<file path="config.mk">
export PLATFORM = asap7
export DESIGN_NAME = uart_rx_fifo_flat
export DESIGN_NICKNAME = d
export VERILOG_FILES = /design/src/rtl/uart_rx_fifo_if.sv /design/src/rtl/uart_rx_fifo.sv /design/src/flat_wrapper.sv
export SDC_FILE = /design/constraint.sdc
export NUM_CORES = 1
export LEC_CHECK = 0
export BUFFER_PORTS_ARGS = -buffer_cell BUFx2_ASAP7_75t_R
export CAP_MARGIN = 5
export CORE_MARGIN = 0.75
export CORE_UTILIZATION = 29
export CORNER = BC
export DETAILED_ROUTE_END_ITERATION = 10
export PLACE_DENSITY = 0.45
export SETUP_SLACK_MARGIN = 15.0
export SYNTH_ARGS = -nofsm -noshare
export SYNTH_HDL_FRONTEND = slang
export SYNTH_SLANG_ARGS = --single-unit
</file>
<file path="constraint.sdc">
# times in ps, capacitances in fF
create_clock -name clk -period 310 [get_ports clk]
set_input_delay 31 -clock clk [delete_from_list [all_inputs] [get_ports clk]]
set_output_delay 31 -clock clk [all_outputs]
set_load 1 [all_outputs]
</file>
<file path="src/rtl/uart_rx_fifo_if.sv">
// Byte-stream and bus-side read handshake bundle for the UART receive FIFO.
interface uart_rx_fifo_if #(
  parameter int unsigned ADDR_W = 4
);
  logic              rx_end;
  logic [7:0]        rx_data;
  logic              rd_req;
  logic [7:0]        rd_data;
  logic              rd_valid;
  logic [ADDR_W:0]   count;
  logic              empty;
  logic              full;
  logic              overrun;
  logic              ovr_clr;
  logic              irq;

  modport master (
    output rx_end, rx_data, rd_req, ovr_clr,
    input  rd_data, rd_valid, count, empty, full, overrun, irq
  );

  modport slave (
    input  rx_end, rx_data, rd_req, ovr_clr,
    output rd_data, rd_valid, count, empty, full, overrun, irq
  );
endinterface

</file>
<file path="src/rtl/uart_rx_fifo.sv">
// Circular receive FIFO between uart_rx and the bus read port, with occupancy,
// sticky overrun and threshold interrupt reporting.
module uart_rx_fifo #(
  parameter int unsigned DEPTH  = 16,
  parameter int unsigned ADDR_W = 4,
  parameter int unsigned THRESH = 8
) (
  input  logic           clk,
  input  logic           reset,
  uart_rx_fifo_if.slave  bus
);

  localparam int unsigned CNT_W = ADDR_W + 1;

  logic [7:0]        mem [DEPTH];
  logic [ADDR_W-1:0] wp;
  logic [ADDR_W-1:0] rp;
  logic [CNT_W-1:0]  count_q;
  logic [7:0]        rd_data_q;
  logic              rd_valid_q;
  logic              overrun_q;

  logic full_c;
  logic empty_c;
  logic wr_acc_c;
  logic rd_acc_c;
  logic drop_c;

  // Flags come straight from registered count so they never glitch.
  assign full_c   = (count_q == CNT_W'(DEPTH));
  assign empty_c  = (count_q == '0);
  // A full FIFO still takes a byte when a read frees a slot in the same cycle.
  assign wr_acc_c = bus.rx_end & (~full_c | bus.rd_req);
  assign rd_acc_c = bus.rd_req & ~empty_c;
  assign drop_c   = bus.rx_end & full_c & ~bus.rd_req;

  always_ff @(posedge clk or posedge reset) begin
    if (reset) begin
      wp         <= '0;
      rp         <= '0;
      count_q    <= '0;
      rd_data_q  <= 8'h00;
      rd_valid_q <= 1'b0;
      overrun_q  <= 1'b0;
    end else begin
      rd_valid_q <= rd_acc_c;
      if (wr_acc_c) begin
        wp <= wp + ADDR_W'(1);
      end
      if (rd_acc_c) begin
        rp        <= rp + ADDR_W'(1);
        rd_data_q <= mem[rp];
      end
      case ({wr_acc_c, rd_acc_c})
        2'b10:   count_q <= count_q + CNT_W'(1);
        2'b01:   count_q <= count_q - CNT_W'(1);
        default: count_q <= count_q;
      endcase
      // A new drop outranks a clear in the same cycle.
      if (drop_c) begin
        overrun_q <= 1'b1;
      end else if (bus.ovr_clr) begin
        overrun_q <= 1'b0;
      end
    end
  end

  // Storage is intentionally left unreset; pointers alone define validity.
  always_ff @(posedge clk) begin
    if (wr_acc_c) begin
      mem[wp] <= bus.rx_data;
    end
  end

  assign bus.rd_data  = rd_data_q;
  assign bus.rd_valid = rd_valid_q;
  assign bus.count    = count_q;
  assign bus.empty    = empty_c;
  assign bus.full     = full_c;
  assign bus.overrun  = overrun_q;
  assign bus.irq      = (count_q >= CNT_W'(THRESH)) | overrun_q;

endmodule

</file>
<file path="src/flat_wrapper.sv">
// flat-port wrapper written by rule: the top's interface ports become plain ports
module uart_rx_fifo_flat 
#(
  parameter int unsigned DEPTH  = 16,
  parameter int unsigned ADDR_W = 4,
  parameter int unsigned THRESH = 8
)
  (clk, reset, bus_rx_end, bus_rx_data, bus_rd_req, bus_ovr_clr, bus_rd_data, bus_rd_valid, bus_count, bus_empty, bus_full, bus_overrun, bus_irq);
  uart_rx_fifo_if #(.ADDR_W(ADDR_W)) bus_i ();
  input  logic clk;
  input  logic reset;
  input wire logic [$bits(bus_i.rx_end)-1:0] bus_rx_end;
  input wire logic [$bits(bus_i.rx_data)-1:0] bus_rx_data;
  input wire logic [$bits(bus_i.rd_req)-1:0] bus_rd_req;
  input wire logic [$bits(bus_i.ovr_clr)-1:0] bus_ovr_clr;
  output wire logic [$bits(bus_i.rd_data)-1:0] bus_rd_data;
  output wire logic [$bits(bus_i.rd_valid)-1:0] bus_rd_valid;
  output wire logic [$bits(bus_i.count)-1:0] bus_count;
  output wire logic [$bits(bus_i.empty)-1:0] bus_empty;
  output wire logic [$bits(bus_i.full)-1:0] bus_full;
  output wire logic [$bits(bus_i.overrun)-1:0] bus_overrun;
  output wire logic [$bits(bus_i.irq)-1:0] bus_irq;
  assign bus_i.rx_end = bus_rx_end;
  assign bus_i.rx_data = bus_rx_data;
  assign bus_i.rd_req = bus_rd_req;
  assign bus_i.ovr_clr = bus_ovr_clr;
  assign bus_rd_data = bus_i.rd_data;
  assign bus_rd_valid = bus_i.rd_valid;
  assign bus_count = bus_i.count;
  assign bus_empty = bus_i.empty;
  assign bus_full = bus_i.full;
  assign bus_overrun = bus_i.overrun;
  assign bus_irq = bus_i.irq;
  uart_rx_fifo #(.DEPTH(DEPTH), .ADDR_W(ADDR_W), .THRESH(THRESH)) u_core (.clk(clk), .reset(reset), .bus(bus_i));
endmodule
</file>
==> flow_metrics.tcl, run 1 <==
set metrics [dict create \
    die-area_um2 403.8 \
    cp-endpoint "u_core.bus.count[3]" \
    die_h_um 20.10 \
    synth_warnings 1 \
    drc_errors 0 \
    grt_pass1_wl_um 3292 \
    min_period_ps 261.2 \
    cp_slowest_stage_delay_ps 54 \
    status "completed" \
    synth_top_cell_by_area "DFFHQNx1" \
    syn_inst 740 \
    critical_path.endpoint_type "register" \
    min_period_over_period 0.8427 \
    cap_violations 0 \
    wl_per_cell_um 2.325 \
    place.detailed.hpwl_um 1415 \
    grt_overflow_total 0 \
    synthArstFlopShare 0.1523 \
    worstPathMaxFanout 5 \
    synth_area_leaders "DFFHQNx1, AO21x1, NOR2x1" \
    row_count 68 \
    path_depth 10 \
    pwr_density_cell_nw_per_um2 39320 \
    reg2reg_to "u_core.bus.count[3]" \
    dr.pass1.iters 4 \
    post_cts_resized 0 \
    grt_use_total 0.06546 \
    synth_cell_types 35 \
    postSynthAreaPerCell_um2 0.1355 \
    crit_chain "AND4x1 -> AO21x1 -> OR2x2 -> INVx1 -> FAx1 -> INVx1 -> FAx1 -> AOI21x1 -> AO21x1 -> XNOR2x2" \
    synthFlopType "DFFHQNx1" \
    hold_buffers 6 \
    cts_setup_buffers 0 \
    h-tree-depth 4 \
    setup_ws_ps 48.76 \
    tns_ps 0 \
    crit_required_ps 362 \
    fin_cells 916 \
    ys_seq_area_frac 0.4591 \
    drive_gt1_frac 0.2487 \
    crit_family "flip-flops" \
    worst_path_max_delay_cell "DFFASRHQNx1" \
    core_um2 341.1 \
    yosys-top-cells-count "AO21x1, DFFHQNx1, NOR2x1, AND2x2, BUFx2" \
    diodes 0 \
    drt-vias-per-instance 6.959 \
    detail-route-antenna-nets 0 \
    max-vdd-ir-drop_v 0.007431 \
    root_buffer "BUFx4" \
    pin_count 31 \
    clkSinkCount 151 \
    path_buf_inv 2 \
    clk_pin_slew_ps 14 \
    start_util 0.2941 \
    maxSlewHeadroom 0.4691 \
    insertion_delay_ps 64 \
    drt-total-wl_um 2130 \
    io_buffers 30 \
    slew_viol_final 0 \
    reg2reg_from "u_core.bus.count[3]" \
    dp_slack_ps 52.68 \
    crit_type "register to register" \
    rsz0062_at_grt "false" \
    die_w_um 20.10 \
    r2r_cells 10 \
    cts_tree "done" \
    synth_area_um2 100.3 \
    crit_start "u_core.bus.count[3]" \
    ys_ff_latch 151 \
    dp.cells 877 \
    grt_pass1_vias 5900 \
    gp_congestion 0.5199 \
    crit_arrival_ps 313 \
    hold_violations 0 \
    cts_buffers 17 \
    r2r_setup_slack_ps 49 \
    vias 6374 \
    yosys.cell_count.top_type "AO21x1" \
    p_leak_nw 62.61 \
    fin_skew_ps 4.754 \
    syn2layout_area_growth_pct 10.10 \
    min_path_type "input pin to register" \
    yosys.area.top_type_share 0.3721 \
    worstMarginPinSlew_ps 169.9 \
    clk_path_buf_depth 2 \
    grt_start_max_net_pins 43 \
    max_freq_mhz 3828 \
    setup_viol 0 \
    worst_setup_path_start_kind "register" \
    fin_nets 782 \
    drt_iter0_drc 169 \
]
## layout make-up
cell class	count	area, µm²
repair buffers	43	3.222
fillers	1504	230.6
clock buffers	24	5.861
tie cells	23	1.006
flip-flops and latches	151	46.04
clock inverters	8	0.7582
multi-input cells	495	47.98
inverters	36	1.589
well taps	136	3.966
## worst reg2reg max path, delay by kind of cell, from the launching register on
family	cells	stage delay, ps
AOI/OAI and AO/OA	3	46
xor gates and xnor gates	1	21
adders and majority gates	2	50
buffers and inverters	2	32
DFF	1	54
and+or+nand+nor	2	47
## cell families (layout without fill, tap and decap cells)
kind of cell / count (synthesis) / after routing / synth area share
AOI/OAI and AO/OA: 246 / 246 / 0.2455
xor gates and xnor gates: 8 / 8 / 0.01279
DFF: 151 / 151 / 0.4591
and+or+nand+nor: 239 / 239 / 0.2160
other: 1 / 23 / 0.0004361
buffers and inverters: 93 / 111 / 0.06207
adders and majority gates: 2 / 2 / 0.004070
## flip-flops by register name, indices dropped and copies added, names as in the netlist
register,cells
u_core.mem,128
u_core.bus.rd_data,8
u_core.bus.count,5
u_core.rp,4
u_core.wp,4
u_core.bus.overrun,1
u_core.bus.rd_valid,1
## stage by stage
stage | instance area (µm²) | hold slack [ps] | utilization | power [mW]
floorplan | 101.3 | 25.11 | - | 3.288
global placement | 103.3 | 35.04 | 0.3029 | 3.473
detailed placement | 103.3 | 35.13 | 0.3029 | 3.484
CTS | 110.4 | 1.358 | 0.3236 | 4.365
global route | 110.4 | 0.1134 | 0.3238 | 4.495
finish | 110.4 | 2.041 | 0.3238 | 4.343
## how the worst min path moves through the flow
stage,end,start,cells after the start
final,u_core.mem[7][4],bus_rx_data[4],2
after floorplan,u_core.bus.overrun,bus_ovr_clr,1
after global routing,u_core.mem[6][4],bus_rx_data[4],2
after global placement,u_core.mem[7][2],u_core.mem[7][2],1
after detailed placement,u_core.mem[7][2],u_core.mem[7][2],1
after CTS,u_core.mem[6][4],bus_rx_data[4],2
## layout by cell type, fill, tap and decap left out, types with 3 or more instances in the layout
master,instances
AND2x2,75
AND2x4,3
AND3x1,5
AND4x1,9
AO21x1,181
AO21x2,6
AO221x1,29
AOI21x1,4
BUFx10,16
BUFx2,38
BUFx24,5
BUFx3,6
DFFASRHQNx1,23
DFFHQNx1,128
INVx1,35
INVx3,3
INVx5,3
NAND2x1,10
NAND3x1,3
NOR2x1,122
OA211x2,3
OA21x2,9
OA222x2,7
OR2x2,3
TIEHIx1,23
XNOR2x2,8
## report_power, final
group	internal, mW	switching, mW	total (mW)	leakage [nW]
clock network	0.562	0.323	0.885	6.35
logic	0.975	0.748	1.72	34.2
registers	1.44	0.296	1.73	22.1
## per-layer routing
metal	wire length [µm]	vias up	global-route usage
M1	-	2534	-
M2	980	3576	0.1594
M3	1018	242	0.1292
M4	105	22	0.01802
M5	26	0	0.01178
M6	0	0	0
M7	0	-	0
Power figures use the tool's default switching activity.
==> inputs of run 2 (changes only) <==
PLACE_DENSITY = 0.46   (was 0.45)
clock period = 240 ps   (was 310 ps; I/O delays follow)
==> run 2 against run 1 <==
  * Core utilization is 0.35 points higher
  * Via count is 2.2% lower
  * Die area stayed put
  * Critical endpoint unchanged
  * Sequential cell count stayed put
  * Critical path type unchanged
  * Hold slack better by 0.90 ps
  * Non-clock buffer count is 30 higher
  * Highest routed layer unchanged
==> flow_metrics.tcl, run 2 (synthesized netlist as in run 1, its figures left out) <==
set metrics [dict create \
    status "completed" \
    core_um2 341.1 \
    p_leak_nw 63.22 \
    slew_viol_final 0 \
    grt_start_max_net_pins 34 \
    syn2layout_area_growth_pct 11.31 \
    rsz0062_at_grt "true" \
    drt_iter0_drc 93 \
    detail-route-antenna-nets 0 \
    clkSinkCount 151 \
    seq_power_share 0.412 \
    dr_wl_m4_um 81 \
    swShare 0.3258 \
    max_freq_mhz 4283 \
    crit_type "register to register" \
    final_cell_mix "AO21x1, DFFHQNx1, NOR2x1, AND2x2, BUFx2" \
    cap_violations 0 \
    insertion_delay_ps 64 \
    cts_tree "done" \
    min_period_ps 233.5 \
    setup_viol 0 \
    crit_start "u_core.bus.count[2]" \
    dr.pass1.iters 4 \
    num-fill-cells 1611 \
    worstPathMaxFanout 2 \
    power_mw 5.373 \
    drt-vias-per-instance 6.594 \
    hold_violations 0 \
    drt-total-wl_um 2021 \
    critical_path.endpoint_type "register" \
    hold_start "bus_rx_data[3]" \
    maxSlewHeadroom 0.7213 \
    cp_slowest_stage_delay_ps 43 \
    top_register "u_core.mem" \
    wl_m3_um 993 \
    h-tree-depth 4 \
    wl_per_cell_um 2.139 \
    r2r_cells 10 \
    clk_path_buf_depth 2 \
    grt_overflow_total 0 \
    hold_ws_ps 2.945 \
    place.detailed.hpwl_um 1335 \
    pwr_density_cell_nw_per_um2 48130 \
    fin_skew_ps 4.763 \
    crit_family "compound AO/OA/AOI/OAI gates" \
    r2r_setup_slack_ps 7 \
    worst_path_max_delay_cell "DFFASRHQNx1" \
    die_h_um 20.10 \
    root_buffer "BUFx4" \
    power.share.clock 0.162 \
    dp_slack_ps 3.837 \
    power.switching_mw 1.750 \
    setup_ws_ps 6.509 \
    cts_buffers 17 \
    worst_setup_path_start_kind "register" \
    comb_power_share 0.427 \
    io_buffers 30 \
    grt_pass1_wl_um 3142 \
    diodes 0 \
    start_util 0.2941 \
    reg2reg_from "u_core.bus.count[2]" \
    fin_nets 812 \
    grt_pass1_vias 5851 \
    final_core_util 0.3273 \
    placed_area_um2 104.9 \
    crit_arrival_ps 284 \
    die-area_um2 403.8 \
    largest_register_ff_count 128 \
    min_path_type "input pin to register" \
    gp_congestion 0.5224 \
    max-vdd-ir-drop_v 0.01008 \
    final_area_um2 111.6 \
    clk_pin_slew_ps 14 \
    crit_required_ps 291 \
    vias 6231 \
    pin_count 31 \
    path_buf_inv 2 \
    die_w_um 20.10 \
    drive_gt1_frac 0.2794 \
    grt_use_total 0.06236 \
    path_depth 10 \
    row_count 68 \
    cp-endpoint "u_core.bus.count[3]" \
    worstMarginPinSlew_ps 89.18 \
    drc_errors 0 \
    highest-signal-layer "M5" \
    reg2reg_to "u_core.bus.count[3]" \
    final_common_cell "AO21x1" \
    crit_chain "AND4x1 -> AO21x2 -> OR2x2 -> INVx3 -> FAx1 -> INVx1 -> FAx1 -> AOI21x1 -> AO21x1 -> XNOR2x2" \
    min_period_over_period 0.9729 \
    p_int_mw 3.623 \
    wl_m2_um 917 \
    cpMostUsedCell "FAx1" \
]
## run 2: changes by cell type in the layout (fill, tap and decap cells not counted), sizes merged
| cell | delta |
|---|---|
| BUF | +25 |
| CKINVDC | +1 |
| INV | +3 |
## run 2: worst min-delay path by stage
| stage | to | slack, ps | cells past startpoint |
|---|---|---|---|
| floorplan | u_core.bus.overrun | 18 | 1 |
| global placement | u_core.bus.overrun | 31 | 2 |
| detailed placement | u_core.bus.overrun | 31 | 2 |
| CTS | u_core.bus.overrun | 2 | 4 |
| global route | u_core.mem[6][2] | 0.8 | 3 |
| finish | u_core.mem[6][3] | 3 | 3 |
## run 2: what timing repair did
item,4_1_cts,5_1_grt
endpoints found under the setup margin,8,6
hold endpoints to repair,138,0
setup buffers,4,2
resized for setup,0,0
pin swaps,4,1
hold buffers,15,0
gates cloned,0,0
## run 2: area by class of cell
cell class                      instances  area [µm²]  share of cell area
Tie cell                               23       1.006            0.009011
Inverter                               36       1.633             0.01463
Sequential cell                       151       46.04              0.4124
Tap cell                              136       3.966             0.03552
Clock inverter                         12       1.371             0.01228
Clock buffer                           19       3.601             0.03226
Multi-Input combinational cell        495       48.00              0.4299
Timing Repair Buffer                   73       6.022             0.05394
## run 2: worst min-delay path, delay by kind of cell
family,cells,cell delay (ps)
compound gates,1,21
buf+inv,2,33
## run 2: power by group through the flow
| stage | combinational (mW) | sequential (mW) | clock [mW] |
|---|---|---|---|
| floorplan | 2.04 | 2.21 | 0 |
| global placement | 2.28 | 2.25 | 0 |
| detailed placement | 2.28 | 2.25 | 0 |
| CTS | 2.30 | 2.22 | 0.884 |
| global route | 2.42 | 2.25 | 0.918 |
| finish | 2.29 | 2.21 | 0.868 |
## run 2: metal layers
layer,GRT usage,vias to the layer above
M1,-,2593
M2,0.1475,3441
M3,0.1249,167
M4,0.01630,30
M5,0.01448,0
M6,0,0
M7,0,-
## run 2: metrics by stage
step / TNS, ps / std cells
6_report: 0 / 945
3_3_place_gp: 0 / 893
3_5_place_dp: 0 / 893
2_1_floorplan: -35.06 / 762
4_1_cts: 0 / 943
5_1_grt: -2.026 / 945
==> inputs of run 3 (changes only) <==
PLACE_DENSITY = 0.45   (was 0.46)
clock period = 245 ps   (was 240 ps; I/O delays follow)
==> run 3 against run 2 <==
  * Sequential power shrank 2%
  * Die area is the same
  * Combinational power shrank 2%
  * Non-clock buffer count shrank 8
  * Clock-buffer cell count grew 4
  * Register-to-register slack gained 3 ps
  * Cell count shrank 0.74%
  * Clock power grew 11%
  * Critical path type unchanged
  * Hold slack gained 0.85 ps
  * Sequential cell count is the same
  * First-iteration DRC count grew 120%
==> flow_metrics.tcl, run 3 (synthesized netlist as in run 1, its figures left out) <==
set metrics [dict create \
    max_freq_mhz 4243 \
    max-vdd-ir-drop_v 0.009368 \
    cp-endpoint "u_core.bus.count[3]" \
    insertion_delay_ps 63 \
    die-area_um2 403.8 \
    largest_register_ff_count 128 \
    start_util 0.2941 \
    hold_ws_ps 3.794 \
    fin_nets 804 \
    setup_ws_ps 9.318 \
    worstMarginPinSlew_ps 166.6 \
    comb_power_share 0.416 \
    maxSlewHeadroom 0.4795 \
    dp_slack_ps 6.446 \
    vias 6596 \
    final_area_um2 111.4 \
    clk_pin_slew_ps 13 \
    dr.pass1.iters 3 \
    diodes 0 \
    row_count 68 \
    setup_viol 0 \
    pwr_density_cell_nw_per_um2 48230 \
    r2r_cells 10 \
    p_int_mw 3.636 \
    syn2layout_area_growth_pct 11.06 \
    reg2reg_from "u_core.bus.count[0]" \
    seq_power_share 0.404 \
    grt_use_total 0.06462 \
    cts_buffers 17 \
    min_period_over_period 0.9620 \
    worst_setup_path_start_kind "register" \
    top_register "u_core.mem" \
    power.share.clock 0.180 \
    crit_arrival_ps 286 \
    grt_pass1_vias 6039 \
    crit_start "u_core.bus.count[0]" \
    post_cts_resized 0 \
    swShare 0.3232 \
    fin_skew_ps 4.219 \
    rsz0062_at_grt "true" \
    clkSinkCount 151 \
    critical_path.endpoint_type "register" \
    wl_per_cell_um 2.274 \
    detail-route-antenna-nets 0 \
    status "completed" \
    min_path_type "input pin to async pin" \
    crit_required_ps 295 \
    cap_violations 0 \
    final_common_cell "AO21x1" \
    worstPathMaxFanout 2 \
    drc_errors 0 \
    crit_type "register to register" \
    drt-total-wl_um 2133 \
    h-tree-depth 4 \
    r2r_setup_slack_ps 9 \
    grt_start_max_net_pins 66 \
    die_h_um 20.10 \
    drt-vias-per-instance 7.032 \
    root_buffer "BUFx4" \
    reg2reg_to "u_core.bus.count[3]" \
    p_leak_nw 63.38 \
    power.switching_mw 1.736 \
    core_um2 341.1 \
    gp_congestion 0.5279 \
    io_buffers 30 \
    drt_iter0_drc 203 \
    pin_count 31 \
    placed_area_um2 104.5 \
    die_w_um 20.10 \
    clk_path_buf_depth 2 \
    hold_violations 0 \
    place.detailed.hpwl_um 1393 \
    num-fill-cells 1488 \
    cts_tree "done" \
    grt_pass1_wl_um 3274 \
    min_period_ps 235.7 \
    grt_overflow_total 0 \
    slew_viol_final 0 \
    final_cell_mix "AO21x1, DFFHQNx1, NOR2x1, AND2x2, BUFx2" \
    drive_gt1_frac 0.2718 \
]
-- run 3: critical path: stages (launching register included) --
cell and delay (ps):
DFFASRHQNx1 44, AND4x1 27, AO21x2 17, OR2x2 17
INVx3 7, FAx1 19, INVx1 17, FAx1 25
AOI21x1 11, AO21x1 18, XNOR2x2 21
-- run 3: through the flow --
step | utilization | power, mW | TNS [ps] | cells
after floorplan | - | 4.160 | -25.06 | 762
final | 0.3266 | 5.373 | 0 | 938
after global placement | 0.3065 | 4.420 | 0 | 890
after global routing | 0.3266 | 5.554 | 0 | 938
after detailed placement | 0.3065 | 4.431 | 0 | 890
after CTS | 0.3259 | 5.394 | 0 | 936
-- run 3: timing repair --
item | in CTS | in global routing
setup endpoints to repair | 2 | 10
pin swaps | 3 | 4
endpoints found under the hold margin | 124 | 0
hold buffers | 12 | 0
setup buffers | 2 | 2
cloned | 0 | 0
-- run 3: final cells by class --
| type | instances | area [µm²] | share of cell area |
|---|---|---|---|
| Clock buffer | 23 | 4.622 | 0.04149 |
| Clock inverter | 9 | 0.9477 | 0.008508 |
| Inverter | 36 | 1.618 | 0.01453 |
| Multi-Input combinational cell | 495 | 48.00 | 0.4309 |
| Sequential cell | 151 | 46.04 | 0.4134 |
| Tap cell | 136 | 3.966 | 0.03560 |
| Tie cell | 23 | 1.006 | 0.009031 |
| Timing Repair Buffer | 65 | 5.190 | 0.04660 |
-- run 3: worst min-delay path by stage --
stage,endpoint
5_1_grt,u_core.mem[6][4]
2_1_floorplan,u_core.bus.overrun
6_report,u_core.bus.count[1]
4_1_cts,u_core.bus.overrun
3_3_place_gp,u_core.bus.overrun
3_5_place_dp,u_core.bus.overrun
-- run 3: metal layers --
| layer | vias to the layer above | track usage | wire length, µm |
|---|---|---|---|
| M1 | 2578 | - | - |
| M2 | 3732 | 0.1551 | 951 |
| M3 | 259 | 0.1301 | 1045 |
| M4 | 27 | 0.01764 | 113 |
| M5 | 0 | 0.01068 | 23 |
| M6 | 0 | 0 | 0 |
| M7 | - | 0 | 0 |
-- run 3: power groups by stage --
stage | sequential (mW) | clock [mW] | combinational [mW]
2_1_floorplan | 2.16 | 0 | 2.00
3_3_place_gp | 2.20 | 0 | 2.22
3_5_place_dp | 2.20 | 0 | 2.23
4_1_cts | 2.17 | 0.975 | 2.24
5_1_grt | 2.20 | 1.01 | 2.35
6_report | 2.17 | 0.965 | 2.24
